<file path="config.mk">
export PLATFORM = asap7
export DESIGN_NAME = dram_cmd_sched
export DESIGN_NICKNAME = d
export VERILOG_FILES = /design/src/rtl/global_defs.sv /design/src/rtl/dram_bank_timer.sv /design/src/rtl/dram_cmd_sched.sv
export SDC_FILE = /design/constraint.sdc
export NUM_CORES = 2
export LEC_CHECK = 0
export CAP_MARGIN = 20
export CORE_ASPECT_RATIO = 0.8
export CORE_UTILIZATION = 45
export CORNER = WC
export CTS_CLUSTER_DIAMETER = 15
export DETAILED_ROUTE_END_ITERATION = 12
export DONT_BUFFER_PORTS = 1
export GPL_TIMING_DRIVEN = 1
export PLACE_DENSITY = 0.58
export SLEW_MARGIN = 20
export SYNTH_ARGS = -nofsm -noshare
export SYNTH_HDL_FRONTEND = slang
export SYNTH_SLANG_ARGS = --single-unit
</file>
<file path="constraint.sdc">
# times in ps, capacitances in fF
create_clock -name CPU_clock -period 9460 [get_ports CPU_clock]
set_input_delay 1892 -clock CPU_clock [delete_from_list [all_inputs] [get_ports CPU_clock]]
set_output_delay 1892 -clock CPU_clock [all_outputs]
set_load 1 [all_outputs]
</file>
<file path="src/rtl/global_defs.sv">
// Shared types, DDR4 address-map bit positions and default timing constants
// for the in-order DRAM command scheduler.
package global_defs;

    typedef enum logic [1:0] {
        CMD_PRE = 2'd0,
        CMD_ACT = 2'd1,
        CMD_RD  = 2'd2,
        CMD_WR  = 2'd3
    } dram_cmd_e;

    typedef enum logic [1:0] {
        ST_IDLE = 2'd0,
        ST_PRE  = 2'd1,
        ST_ACT  = 2'd2,
        ST_RW   = 2'd3
    } sched_state_e;

    localparam logic [1:0] OP_READ   = 2'd0;
    localparam logic [1:0] OP_WRITE  = 2'd1;
    localparam logic [1:0] OP_IFETCH = 2'd2;

    typedef struct packed {
        logic [1:0]  op;
        logic [32:0] address;
    } parser_out_struct;

    localparam int ROW_W    = 15;
    localparam int COL_W    = 11;
    localparam int CNT_W    = 8;
    localparam int NBANKS   = 16;

    localparam int ROW_MSB  = 32;
    localparam int ROW_LSB  = 18;
    localparam int COLH_MSB = 17;
    localparam int COLH_LSB = 10;
    localparam int BANK_MSB = 9;
    localparam int BANK_LSB = 8;
    localparam int BG_MSB   = 7;
    localparam int BG_LSB   = 6;
    localparam int COLL_MSB = 5;
    localparam int COLL_LSB = 3;

    localparam int T_RCD_DEF = 24;
    localparam int T_RP_DEF  = 24;
    localparam int T_RAS_DEF = 52;
    localparam int T_RTP_DEF = 12;
    localparam int T_WR_DEF  = 20;
    localparam int T_CCD_DEF = 8;

    // Counters are checked before they decrement on the same edge, so loading
    // 2*T-1 makes the follow-on command land exactly 2*T CPU cycles later.
    function automatic logic [CNT_W-1:0] cpu_wait(input int t_dram);
        int v;
        v = 2 * t_dram - 1;
        if (v < 0)   v = 0;
        if (v > 255) v = 255;
        return v[CNT_W-1:0];
    endfunction

endpackage

</file>
<file path="src/rtl/dram_bank_timer.sv">
// Per-bank open-row state and PRE/ACT/RW wait counters (CPU-cycle units,
// saturating at zero).
module dram_bank_timer
    import global_defs::*;
(
    input  logic             clk_i,
    input  logic             rst_i,
    input  logic             pre_issue_i,
    input  logic             act_issue_i,
    input  logic             rw_issue_i,
    input  logic [ROW_W-1:0] row_i,
    input  logic [CNT_W-1:0] act_ld_i,
    input  logic [CNT_W-1:0] rw_ld_i,
    input  logic [CNT_W-1:0] ras_ld_i,
    input  logic [CNT_W-1:0] rw_pre_ld_i,
    output logic             open_o,
    output logic [ROW_W-1:0] row_o,
    output logic             pre_ok_o,
    output logic             act_ok_o,
    output logic             rw_ok_o
);

    logic             open_q, open_d;
    logic [ROW_W-1:0] row_q, row_d;
    logic [CNT_W-1:0] pre_q, pre_d;
    logic [CNT_W-1:0] act_q, act_d;
    logic [CNT_W-1:0] rw_q, rw_d;

    function automatic logic [CNT_W-1:0] sat_dec(input logic [CNT_W-1:0] v);
        return (v == '0) ? '0 : v - 1'b1;
    endfunction

    always_comb begin
        open_d = open_q;
        row_d  = row_q;
        pre_d  = sat_dec(pre_q);
        act_d  = sat_dec(act_q);
        rw_d   = sat_dec(rw_q);
        if (pre_issue_i) begin
            open_d = 1'b0;
            act_d  = act_ld_i;
        end
        if (act_issue_i) begin
            open_d = 1'b1;
            row_d  = row_i;
            rw_d   = rw_ld_i;
            pre_d  = ras_ld_i;
        end
        // A read/write may only extend the remaining tRAS window, never shorten it.
        if (rw_issue_i) begin
            pre_d = (pre_d > rw_pre_ld_i) ? pre_d : rw_pre_ld_i;
        end
    end

    always_ff @(posedge clk_i or posedge rst_i) begin
        if (rst_i) begin
            open_q <= 1'b0;
            row_q  <= '0;
            pre_q  <= '0;
            act_q  <= '0;
            rw_q   <= '0;
        end else begin
            open_q <= open_d;
            row_q  <= row_d;
            pre_q  <= pre_d;
            act_q  <= act_d;
            rw_q   <= rw_d;
        end
    end

    assign open_o   = open_q;
    assign row_o    = row_q;
    assign pre_ok_o = (pre_q == '0);
    assign act_ok_o = (act_q == '0);
    assign rw_ok_o  = (rw_q == '0);

endmodule

</file>
<file path="src/rtl/dram_cmd_sched.sv">
// In-order DDR4 PRE/ACT/RD/WR scheduler, DRAM clock = CPU clock / 2.
// DRAM_CLOSE_PAGE_EN: precharge after every access (close-page policy).
module dram_cmd_sched
    import global_defs::*;
#(
    parameter int T_RCD = T_RCD_DEF,
    parameter int T_RP  = T_RP_DEF,
    parameter int T_RAS = T_RAS_DEF,
    parameter int T_RTP = T_RTP_DEF,
    parameter int T_WR  = T_WR_DEF,
    parameter int T_CCD = T_CCD_DEF
) (
    input  logic             CPU_clock,
    input  logic             rst,
    input  logic             req_valid,
    input  parser_out_struct req,
    output logic             req_ready,
    output logic             cmd_valid,
    output dram_cmd_e        cmd,
    output logic [1:0]       cmd_bg,
    output logic [1:0]       cmd_bank,
    output logic [14:0]      cmd_row,
    output logic [10:0]      cmd_col,
    output logic             req_done
);

    localparam logic [CNT_W-1:0] LD_RCD = cpu_wait(T_RCD);
    localparam logic [CNT_W-1:0] LD_RP  = cpu_wait(T_RP);
    localparam logic [CNT_W-1:0] LD_RAS = cpu_wait(T_RAS);
    localparam logic [CNT_W-1:0] LD_RTP = cpu_wait(T_RTP);
    localparam logic [CNT_W-1:0] LD_WR  = cpu_wait(T_WR);
    localparam logic [CNT_W-1:0] LD_CCD = cpu_wait(T_CCD);

    sched_state_e     state_q, state_d;
    logic [3:0]       idx_q, idx_d;
    logic [ROW_W-1:0] row_q, row_d;
    logic [COL_W-1:0] col_q, col_d;
    logic             wr_q, wr_d;
    logic             rw_done_q, rw_done_d;
    logic [CNT_W-1:0] ccd_q, ccd_d;
    logic             phase_q;

    logic             req_ready_q, req_ready_d;
    logic             cmd_valid_q, cmd_valid_d;
    dram_cmd_e        cmd_q, cmd_d;
    logic [1:0]       bg_q, bg_d;
    logic [1:0]       bank_q, bank_d;
    logic [ROW_W-1:0] crow_q, crow_d;
    logic [COL_W-1:0] ccol_q, ccol_d;
    logic             req_done_q, req_done_d;

    logic             fire_pre, fire_act, fire_rw;
    logic [3:0]       dec_idx;
    logic [ROW_W-1:0] dec_row;
    logic [COL_W-1:0] dec_col;
    logic [CNT_W-1:0] rw_pre_ld;
    logic             unused_addr_lsbs;

    logic [NBANKS-1:0] bank_open;
    logic [NBANKS-1:0] pre_ok;
    logic [NBANKS-1:0] act_ok;
    logic [NBANKS-1:0] rw_ok;
    logic [ROW_W-1:0]  bank_row [NBANKS];

    assign dec_idx          = {req.address[BG_MSB:BG_LSB], req.address[BANK_MSB:BANK_LSB]};
    assign dec_row          = req.address[ROW_MSB:ROW_LSB];
    assign dec_col          = {req.address[COLH_MSB:COLH_LSB], req.address[COLL_MSB:COLL_LSB]};
    assign unused_addr_lsbs = ^req.address[2:0];
    assign rw_pre_ld        = wr_q ? LD_WR : LD_RTP;

    for (genvar b = 0; b < NBANKS; b++) begin : g_bank
        dram_bank_timer u_timer (
            .clk_i       (CPU_clock),
            .rst_i       (rst),
            .pre_issue_i (fire_pre && (idx_q == 4'(b))),
            .act_issue_i (fire_act && (idx_q == 4'(b))),
            .rw_issue_i  (fire_rw && (idx_q == 4'(b))),
            .row_i       (row_q),
            .act_ld_i    (LD_RP),
            .rw_ld_i     (LD_RCD),
            .ras_ld_i    (LD_RAS),
            .rw_pre_ld_i (rw_pre_ld),
            .open_o      (bank_open[b]),
            .row_o       (bank_row[b]),
            .pre_ok_o    (pre_ok[b]),
            .act_ok_o    (act_ok[b]),
            .rw_ok_o     (rw_ok[b])
        );
    end

    always_comb begin
        state_d     = state_q;
        idx_d       = idx_q;
        row_d       = row_q;
        col_d       = col_q;
        wr_d        = wr_q;
        rw_done_d   = rw_done_q;
        ccd_d       = (ccd_q == '0) ? '0 : ccd_q - 1'b1;
        fire_pre    = 1'b0;
        fire_act    = 1'b0;
        fire_rw     = 1'b0;
        cmd_valid_d = 1'b0;
        cmd_d       = cmd_q;
        bg_d        = bg_q;
        bank_d      = bank_q;
        crow_d      = crow_q;
        ccol_d      = ccol_q;
        req_done_d  = 1'b0;

        case (state_q)
            ST_IDLE: begin
                if (req_valid && req_ready_q) begin
                    idx_d     = dec_idx;
                    row_d     = dec_row;
                    col_d     = dec_col;
                    wr_d      = (req.op == OP_WRITE);
                    rw_done_d = 1'b0;
                    if (!bank_open[dec_idx]) begin
                        state_d = ST_ACT;
                    end else if (bank_row[dec_idx] == dec_row) begin
                        state_d = ST_RW;
                    end else begin
                        state_d = ST_PRE;
                    end
                end
            end
            ST_PRE: begin
                if (!phase_q && pre_ok[idx_q]) begin
                    fire_pre    = 1'b1;
                    cmd_valid_d = 1'b1;
                    cmd_d       = CMD_PRE;
                    if (rw_done_q) begin
                        req_done_d = 1'b1;
                        state_d    = ST_IDLE;
                    end else begin
                        state_d = ST_ACT;
                    end
                end
            end
            ST_ACT: begin
                if (!phase_q && act_ok[idx_q]) begin
                    fire_act    = 1'b1;
                    cmd_valid_d = 1'b1;
                    cmd_d       = CMD_ACT;
                    state_d     = ST_RW;
                end
            end
            ST_RW: begin
                if (!phase_q && rw_ok[idx_q] && (ccd_q == '0)) begin
                    fire_rw     = 1'b1;
                    cmd_valid_d = 1'b1;
                    cmd_d       = wr_q ? CMD_WR : CMD_RD;
                    ccd_d       = LD_CCD;
`ifdef DRAM_CLOSE_PAGE_EN
                    rw_done_d   = 1'b1;
                    state_d     = ST_PRE;
`else
                    req_done_d  = 1'b1;
                    state_d     = ST_IDLE;
`endif
                end
            end
            default: state_d = ST_IDLE;
        endcase

        if (cmd_valid_d) begin
            bg_d   = idx_q[3:2];
            bank_d = idx_q[1:0];
            crow_d = row_q;
            ccol_d = col_q;
        end
        req_ready_d = (state_d == ST_IDLE);
    end

    always_ff @(posedge CPU_clock or posedge rst) begin
        if (rst) begin
            state_q     <= ST_IDLE;
            idx_q       <= '0;
            row_q       <= '0;
            col_q       <= '0;
            wr_q        <= 1'b0;
            rw_done_q   <= 1'b0;
            ccd_q       <= '0;
            phase_q     <= 1'b0;
            req_ready_q <= 1'b0;
            cmd_valid_q <= 1'b0;
            cmd_q       <= CMD_PRE;
            bg_q        <= '0;
            bank_q      <= '0;
            crow_q      <= '0;
            ccol_q      <= '0;
            req_done_q  <= 1'b0;
        end else begin
            state_q     <= state_d;
            idx_q       <= idx_d;
            row_q       <= row_d;
            col_q       <= col_d;
            wr_q        <= wr_d;
            rw_done_q   <= rw_done_d;
            ccd_q       <= ccd_d;
            phase_q     <= ~phase_q;
            req_ready_q <= req_ready_d;
            cmd_valid_q <= cmd_valid_d;
            cmd_q       <= cmd_d;
            bg_q        <= bg_d;
            bank_q      <= bank_d;
            crow_q      <= crow_d;
            ccol_q      <= ccol_d;
            req_done_q  <= req_done_d;
        end
    end

    assign req_ready = req_ready_q;
    assign cmd_valid = cmd_valid_q;
    assign cmd       = cmd_q;
    assign cmd_bg    = bg_q;
    assign cmd_bank  = bank_q;
    assign cmd_row   = crow_q;
    assign cmd_col   = ccol_q;
    assign req_done  = req_done_q;

endmodule

</file>
* Word-level counts from Yosys, hierarchy flattened *
Index checks and enable logic that the tools add are counted.

operators by class
  $add $sub $neg = 49
  reductions and logical operators = 125
  equal/unequal tests = 23
  mux-type cells = 194
  magnitude comparators = 19
  bitwise operators = 2

operator list
  operator                                                              number
  8-bit two-way mux                                                     131
  8-bit logical NOT                                                     49
  8-bit by 1-bit subtractor with 8-bit output, second input constant    49
  8-bit by 6-bit greater-than comparator with 1-bit output              16
  15-bit binary-select mux with 4-bit select                            1
  1-bit logical AND                                                     53
  1-bit two-way mux                                                     43
  4-bit == test, second input constant                                  8
  2-bit nonzero test                                                    16
  15-bit two-way mux                                                    2
  2-bit two-way mux                                                     9
  1-bit binary-select mux with 4-bit select                             4
  4-bit by 3-bit == test with 1-bit output, second input constant       4
  15-bit == test                                                        1
  4-bit by 5-bit < comparator with 1-bit output, second input constant  2
  4-bit by 2-bit == test with 1-bit output, second input constant       2
  2-bit one-hot mux with 4 select lines                                 1
  6-bit two-way mux                                                     1
  2-bit inequality test, second input constant                          3
  2-bit one-hot mux with 3 select lines                                 1
  5-bit greater-or-equal comparator, second input constant              1
  4-bit NOT with 5-bit output                                           1
  2-bit by 1-bit == test with 1-bit output, second input constant       2
  2-bit == test, second input constant                                  2
  9 further kinds                                                       10

storage, ports and cells
  register bits after elaboration = 717
  word-level logic and storage cells = 507

* Depth between registers and ports, before layout *
  word-level depth = 11
  depth in mapped cells = 14
  gate-level depth less buffers = 10

* Modules after synthesis *
From an unflattened synthesis, not the netlist that was laid out.

unflattened totals
  cells, all modules = 5376
  area total of the unflattened synthesis = 728.767 um2

by module, submodules not included
  module                                     sequential area each (um2)  area each (um2)  cells each  instances
  dram_bank_timer at g_bank[10].u_timer ...  15.163                      38.054           268         15
  dram_cmd_sched                             29.189                      114.672          1036        1
  dram_bank_timer at g_bank[0].u_timer       15.163                      43.288           320         1

* Worst setup path before layout *
No wires, ideal clock.

  path kind = in2reg
  from = input req[8] (netlist name)
  to = register state_q[1]
  arrival time = 2384.5 ps
  setup slack = 7040.7 ps
  data required time = 9425.2 ps
  stages on the path = 12
  path buffers = 4
  path through = BUFx2 -> BUFx2 -> BUFx2 -> BUFx2 -> OA211x2 -> OR3x1 -> AO21x1 -> NAND2x1 -> XNOR2x2 -> AOI211x1 -> AO31x2 -> AO21x1

between the ends
  cells in the longest elaborated chain, start to end = 9

ends and longest elaborated chain
  item                                                    line                   RTL
  from (decl)                                             dram_cmd_sched.sv:16   input parser_out_struct req,
  4-bit NOT with 5-bit output (implied by the code)       dram_cmd_sched.sv:120  end else if (bank_row[dec_idx] == dec_row) begin
  15-bit binary-select mux with 4-bit select              dram_cmd_sched.sv:120
  15-bit two-way mux (implied by the code) (2 in series)  dram_cmd_sched.sv:120
  15-bit == test                                          dram_cmd_sched.sv:120
  2-bit two-way mux                                       dram_cmd_sched.sv:120
  2-bit two-way mux *                                     dram_cmd_sched.sv:118  if (!bank_open[dec_idx]) begin
  2-bit two-way mux *                                     dram_cmd_sched.sv:112  if (req_valid && req_ready_q) begin
  2-bit one-hot mux with 4 select lines *                 dram_cmd_sched.sv:110  case (state_q)
  named net state_d[1]                                    dram_cmd_sched.sv:34   sched_state_e state_q, state_d;
  to (signal assigned)                                    dram_cmd_sched.sv:194  state_q <= state_d;
  to (decl)                                               dram_cmd_sched.sv:34

Mark *: on every way through the listed nets, which the timed path passes. The rest lies on a longest branch. The select of a mux whose other input is x is not followed.
A chain may end at the register's enable or synchronous reset.

* Worst setup path after layout *
Ends and elaborated chain as after synthesis.

==> run metrics <==
slowest stage cell, crit path INVx2; Initial Util 45.42%; WL M4 1.247 mm; crit-path max FO 101; RSZ-0062 raised after global routing no; worst hold path type reg2reg; worst path cell trace BUFx24 > INVx2 > BUFx2 > NAND2x1 > OA211x2 > OR4x1 > AO21x1 > XNOR2x2 > AND5x1 > AO31x2 > AO21x1; Reg2Reg Depth 11; Post-DP HPWL 8.627 mm; Root Driver BUFx8; synth cell count leaders 717 x DFFASRHQNx1, 388 x NAND2x1, 282 x AO21x1; hold depth 1; Critical Path RT 9565 ps; Final Hold Fails 0; port bufs 0; TritonCTS Sinks 717; cts hold-fix bufs 0; reg2reg start idx_q[1]$_DFFE_PP0P_; CP Launch Point req[8]; Congestion Overflow GR 0; R2R Setup Slk 8295 ps; mean routed wirelength per cell 2.768 µm; CP Capture Type flop; Slew @ Worst Pin 245.6 ps; Netlist Area Pre-Place 560.1 µm²; M2 Wirelength 5.462 mm; postcts setup bufs 0; vias in the first global route 31860; CTS tree built; Global Route Usage Sum 10.95%; # diodes 0; Worst path most repeated cell AO21x1; post-synthesis cell count 3725; CTS Buf Count 42; Crit Path Class in2reg; minimum clock period 2647 ps; relative slew slack 23.25%; area of the multi-input gates 258.6 µm²; # setup viols final 0; crit path launch type input port; Worst Path Arrival 2752 ps; first-pass GRT wire length 19.02 mm; routed via count 37830; Avg Cell Area, Syn 0.1504 µm²; Cell variety after synth 45; Clock Latency Late Sink 149 ps; register bit total from synthesis 717; Row Count 116; drt drc 0; drt pass-1 iters 4; routed vias/inst 8.141; post-route setup TNS 0 ps; top sig layer M5; Worst Hold End g_bank[4].u_timer.act_q[7]$_DFF_PP0_; die area 1391 µm²; drt total wl 12.86 mm; Final period util 27.98%; fmax 377.9 MHz; top post-synthesis cells by area DFFASRHQNx1 49%, NAND2x1 6.1%, AOI21x1 4.9%; YS warnings 1; clock buffer depth 3; antenna viol nets, final 0; filler cell count 6423; VDD IR-drop max 0.0001115 V; placed cells 4569; max_cap viols 0; pin count of the biggest net entering global routing 199; async set-or-reset flop fraction in the synthesized netlist 100.0%; Leak Pwr 6898 nW; Die Height 33.55 µm; # nets final 4367; post-route insts no fill 4647; Worst-path clk slew 22 ps; Slew Limit Fails 0; share of cells above drive strength 1 23.65%; status finished, final reports clean; Storage cell area 271.8 µm²; Area Overhead vs Synth 8.325%; area leader, netlist DFFASRHQNx1; htree depth 2; core area 1233 µm²; GP Congestion 0.5801; top-count cell post-synth DFFASRHQNx1; Synth top area share 48.53%; FF-to-FF End cmd_bank[1]$_DFFE_PP0P_; Worst Min Path Start g_bank[4].u_timer.act_q[7]$_DFF_PP0_; Initial DRC Count 933; cts repair resizes 0; max incr delay on CP 144 ps; Final Skew 17.85 ps; Chip Width 41.44 µm; # IOs 73; register area share after synthesis 48.53%; ys flop type DFFASRHQNx1; PwrDens 178.1 nW/µm²; M3 WL 5.866 mm
cell families (layout without fill, tap and decap cells):
logic type / Yosys count / after routing / synth area share [%]
DFF: 717 / 717 / 48.53
other: 1 / 717 / 0.007810
and+or+nand+nor: 1314 / 1314 / 21.66
xor gates and xnor gates: 186 / 186 / 5.326
buffers and inverters: 515 / 430 / 5.295
AOI/OAI and AO/OA: 992 / 992 / 19.18
cell usage in the layout (no fill, tap or decap), types with 80 or more instances in the layout:
| master | synthesis | final |
|---|---|---|
| OA211x2 | 166 | 166 |
| AND3x1 | 240 | 240 |
| OR3x1 | 107 | 107 |
| AND4x1 | 80 | 80 |
| AOI21x1 | 233 | 233 |
| INVx1 | 281 | 278 |
| AO21x1 | 282 | 282 |
| NAND2x1 | 388 | 388 |
| AND2x2 | 243 | 243 |
| OA21x2 | 197 | 197 |
| DFFASRHQNx1 | 717 | 717 |
| TIEHIx1 | 1 | 717 |
| XNOR2x2 | 166 | 166 |
report_power, final:
| part | switching, mW | leakage (nW) | internal (mW) |
|---|---|---|---|
| logic | 0.00525 | 5170 | 0.00218 |
| clock network | 0.0248 | 353 | 0.0279 |
| registers | 0.000248 | 1370 | 0.0407 |
worst max-delay path: cells and delay by family:
kind / cells / cell delay, ps
and+or+nand+nor: 3 / 157
xor gates and xnor gates: 1 / 42
AOI/OAI and AO/OA: 4 / 180
buffers and inverters: 3 / 359
how the worst max path moves through the flow:
| stage | to | cells past startpoint | slack, ps |
|---|---|---|---|
| 5_1_grt | state_q[1]$_DFF_PP0_ | 11 | 6873 |
| 6_report | state_q[1]$_DFF_PP0_ | 11 | 6813 |
| 3_3_place_gp | state_q[1]$_DFF_PP0_ | 10 | 6844 |
| 4_1_cts | state_q[1]$_DFF_PP0_ | 10 | 6994 |
| 2_1_floorplan | ccd_q[0]$_DFF_PP0_ | 1 | 4033 |
| 3_5_place_dp | state_q[1]$_DFF_PP0_ | 10 | 6883 |
metrics by stage:
step	cell area, µm²	utilization, %	worst slack [ps]	hold WS, ps	power [mW]
floorplan	591.4	-	4033	76.86	0.05576
global placement	588.2	47.71	6844	80.26	0.05554
detailed placement	588.4	47.73	6883	81.12	0.05557
CTS	605.2	49.09	6994	80.71	0.1084
global route	606.7	49.21	6873	84.75	0.1114
finish	606.7	49.21	6813	79.56	0.1080
flip-flops by register name, summed over array words and instances, names as in the netlist, 8 cells and up:
| signal | cells |
|---|---|
| ccd_q | 8 |
| cmd_col | 11 |
| cmd_row | 15 |
| col_q | 11 |
| g_bank.u_timer.act_q | 128 |
| g_bank.u_timer.open_o | 16 |
| g_bank.u_timer.pre_q | 128 |
| g_bank.u_timer.row_o | 240 |
| g_bank.u_timer.rw_q | 128 |
| row_q | 15 |
per-layer routing:
metal | GRT usage [%] | vias to the layer above
M5 | 1.795 | 0
M6 | 0 | 0
M7 | 0.01204 | -
M2 | 29.59 | 22290
M1 | - | 13250
M4 | 2.279 | 192
M3 | 20.44 | 2103
cell type report:
| class | count | area share [%] |
|---|---|---|
| Timing Repair Buffer | 75 | 1.173 |
| Clock inverter | 8 | 0.1322 |
| Tie cell | 717 | 5.169 |
| Sequential cell | 717 | 44.80 |
| Tap cell | 291 | 1.399 |
| Multi-Input combinational cell | 2492 | 42.62 |
| Clock buffer | 63 | 2.636 |
| Inverter | 284 | 2.072 |
No activity file was read; power rests on OpenSTA's default activity.
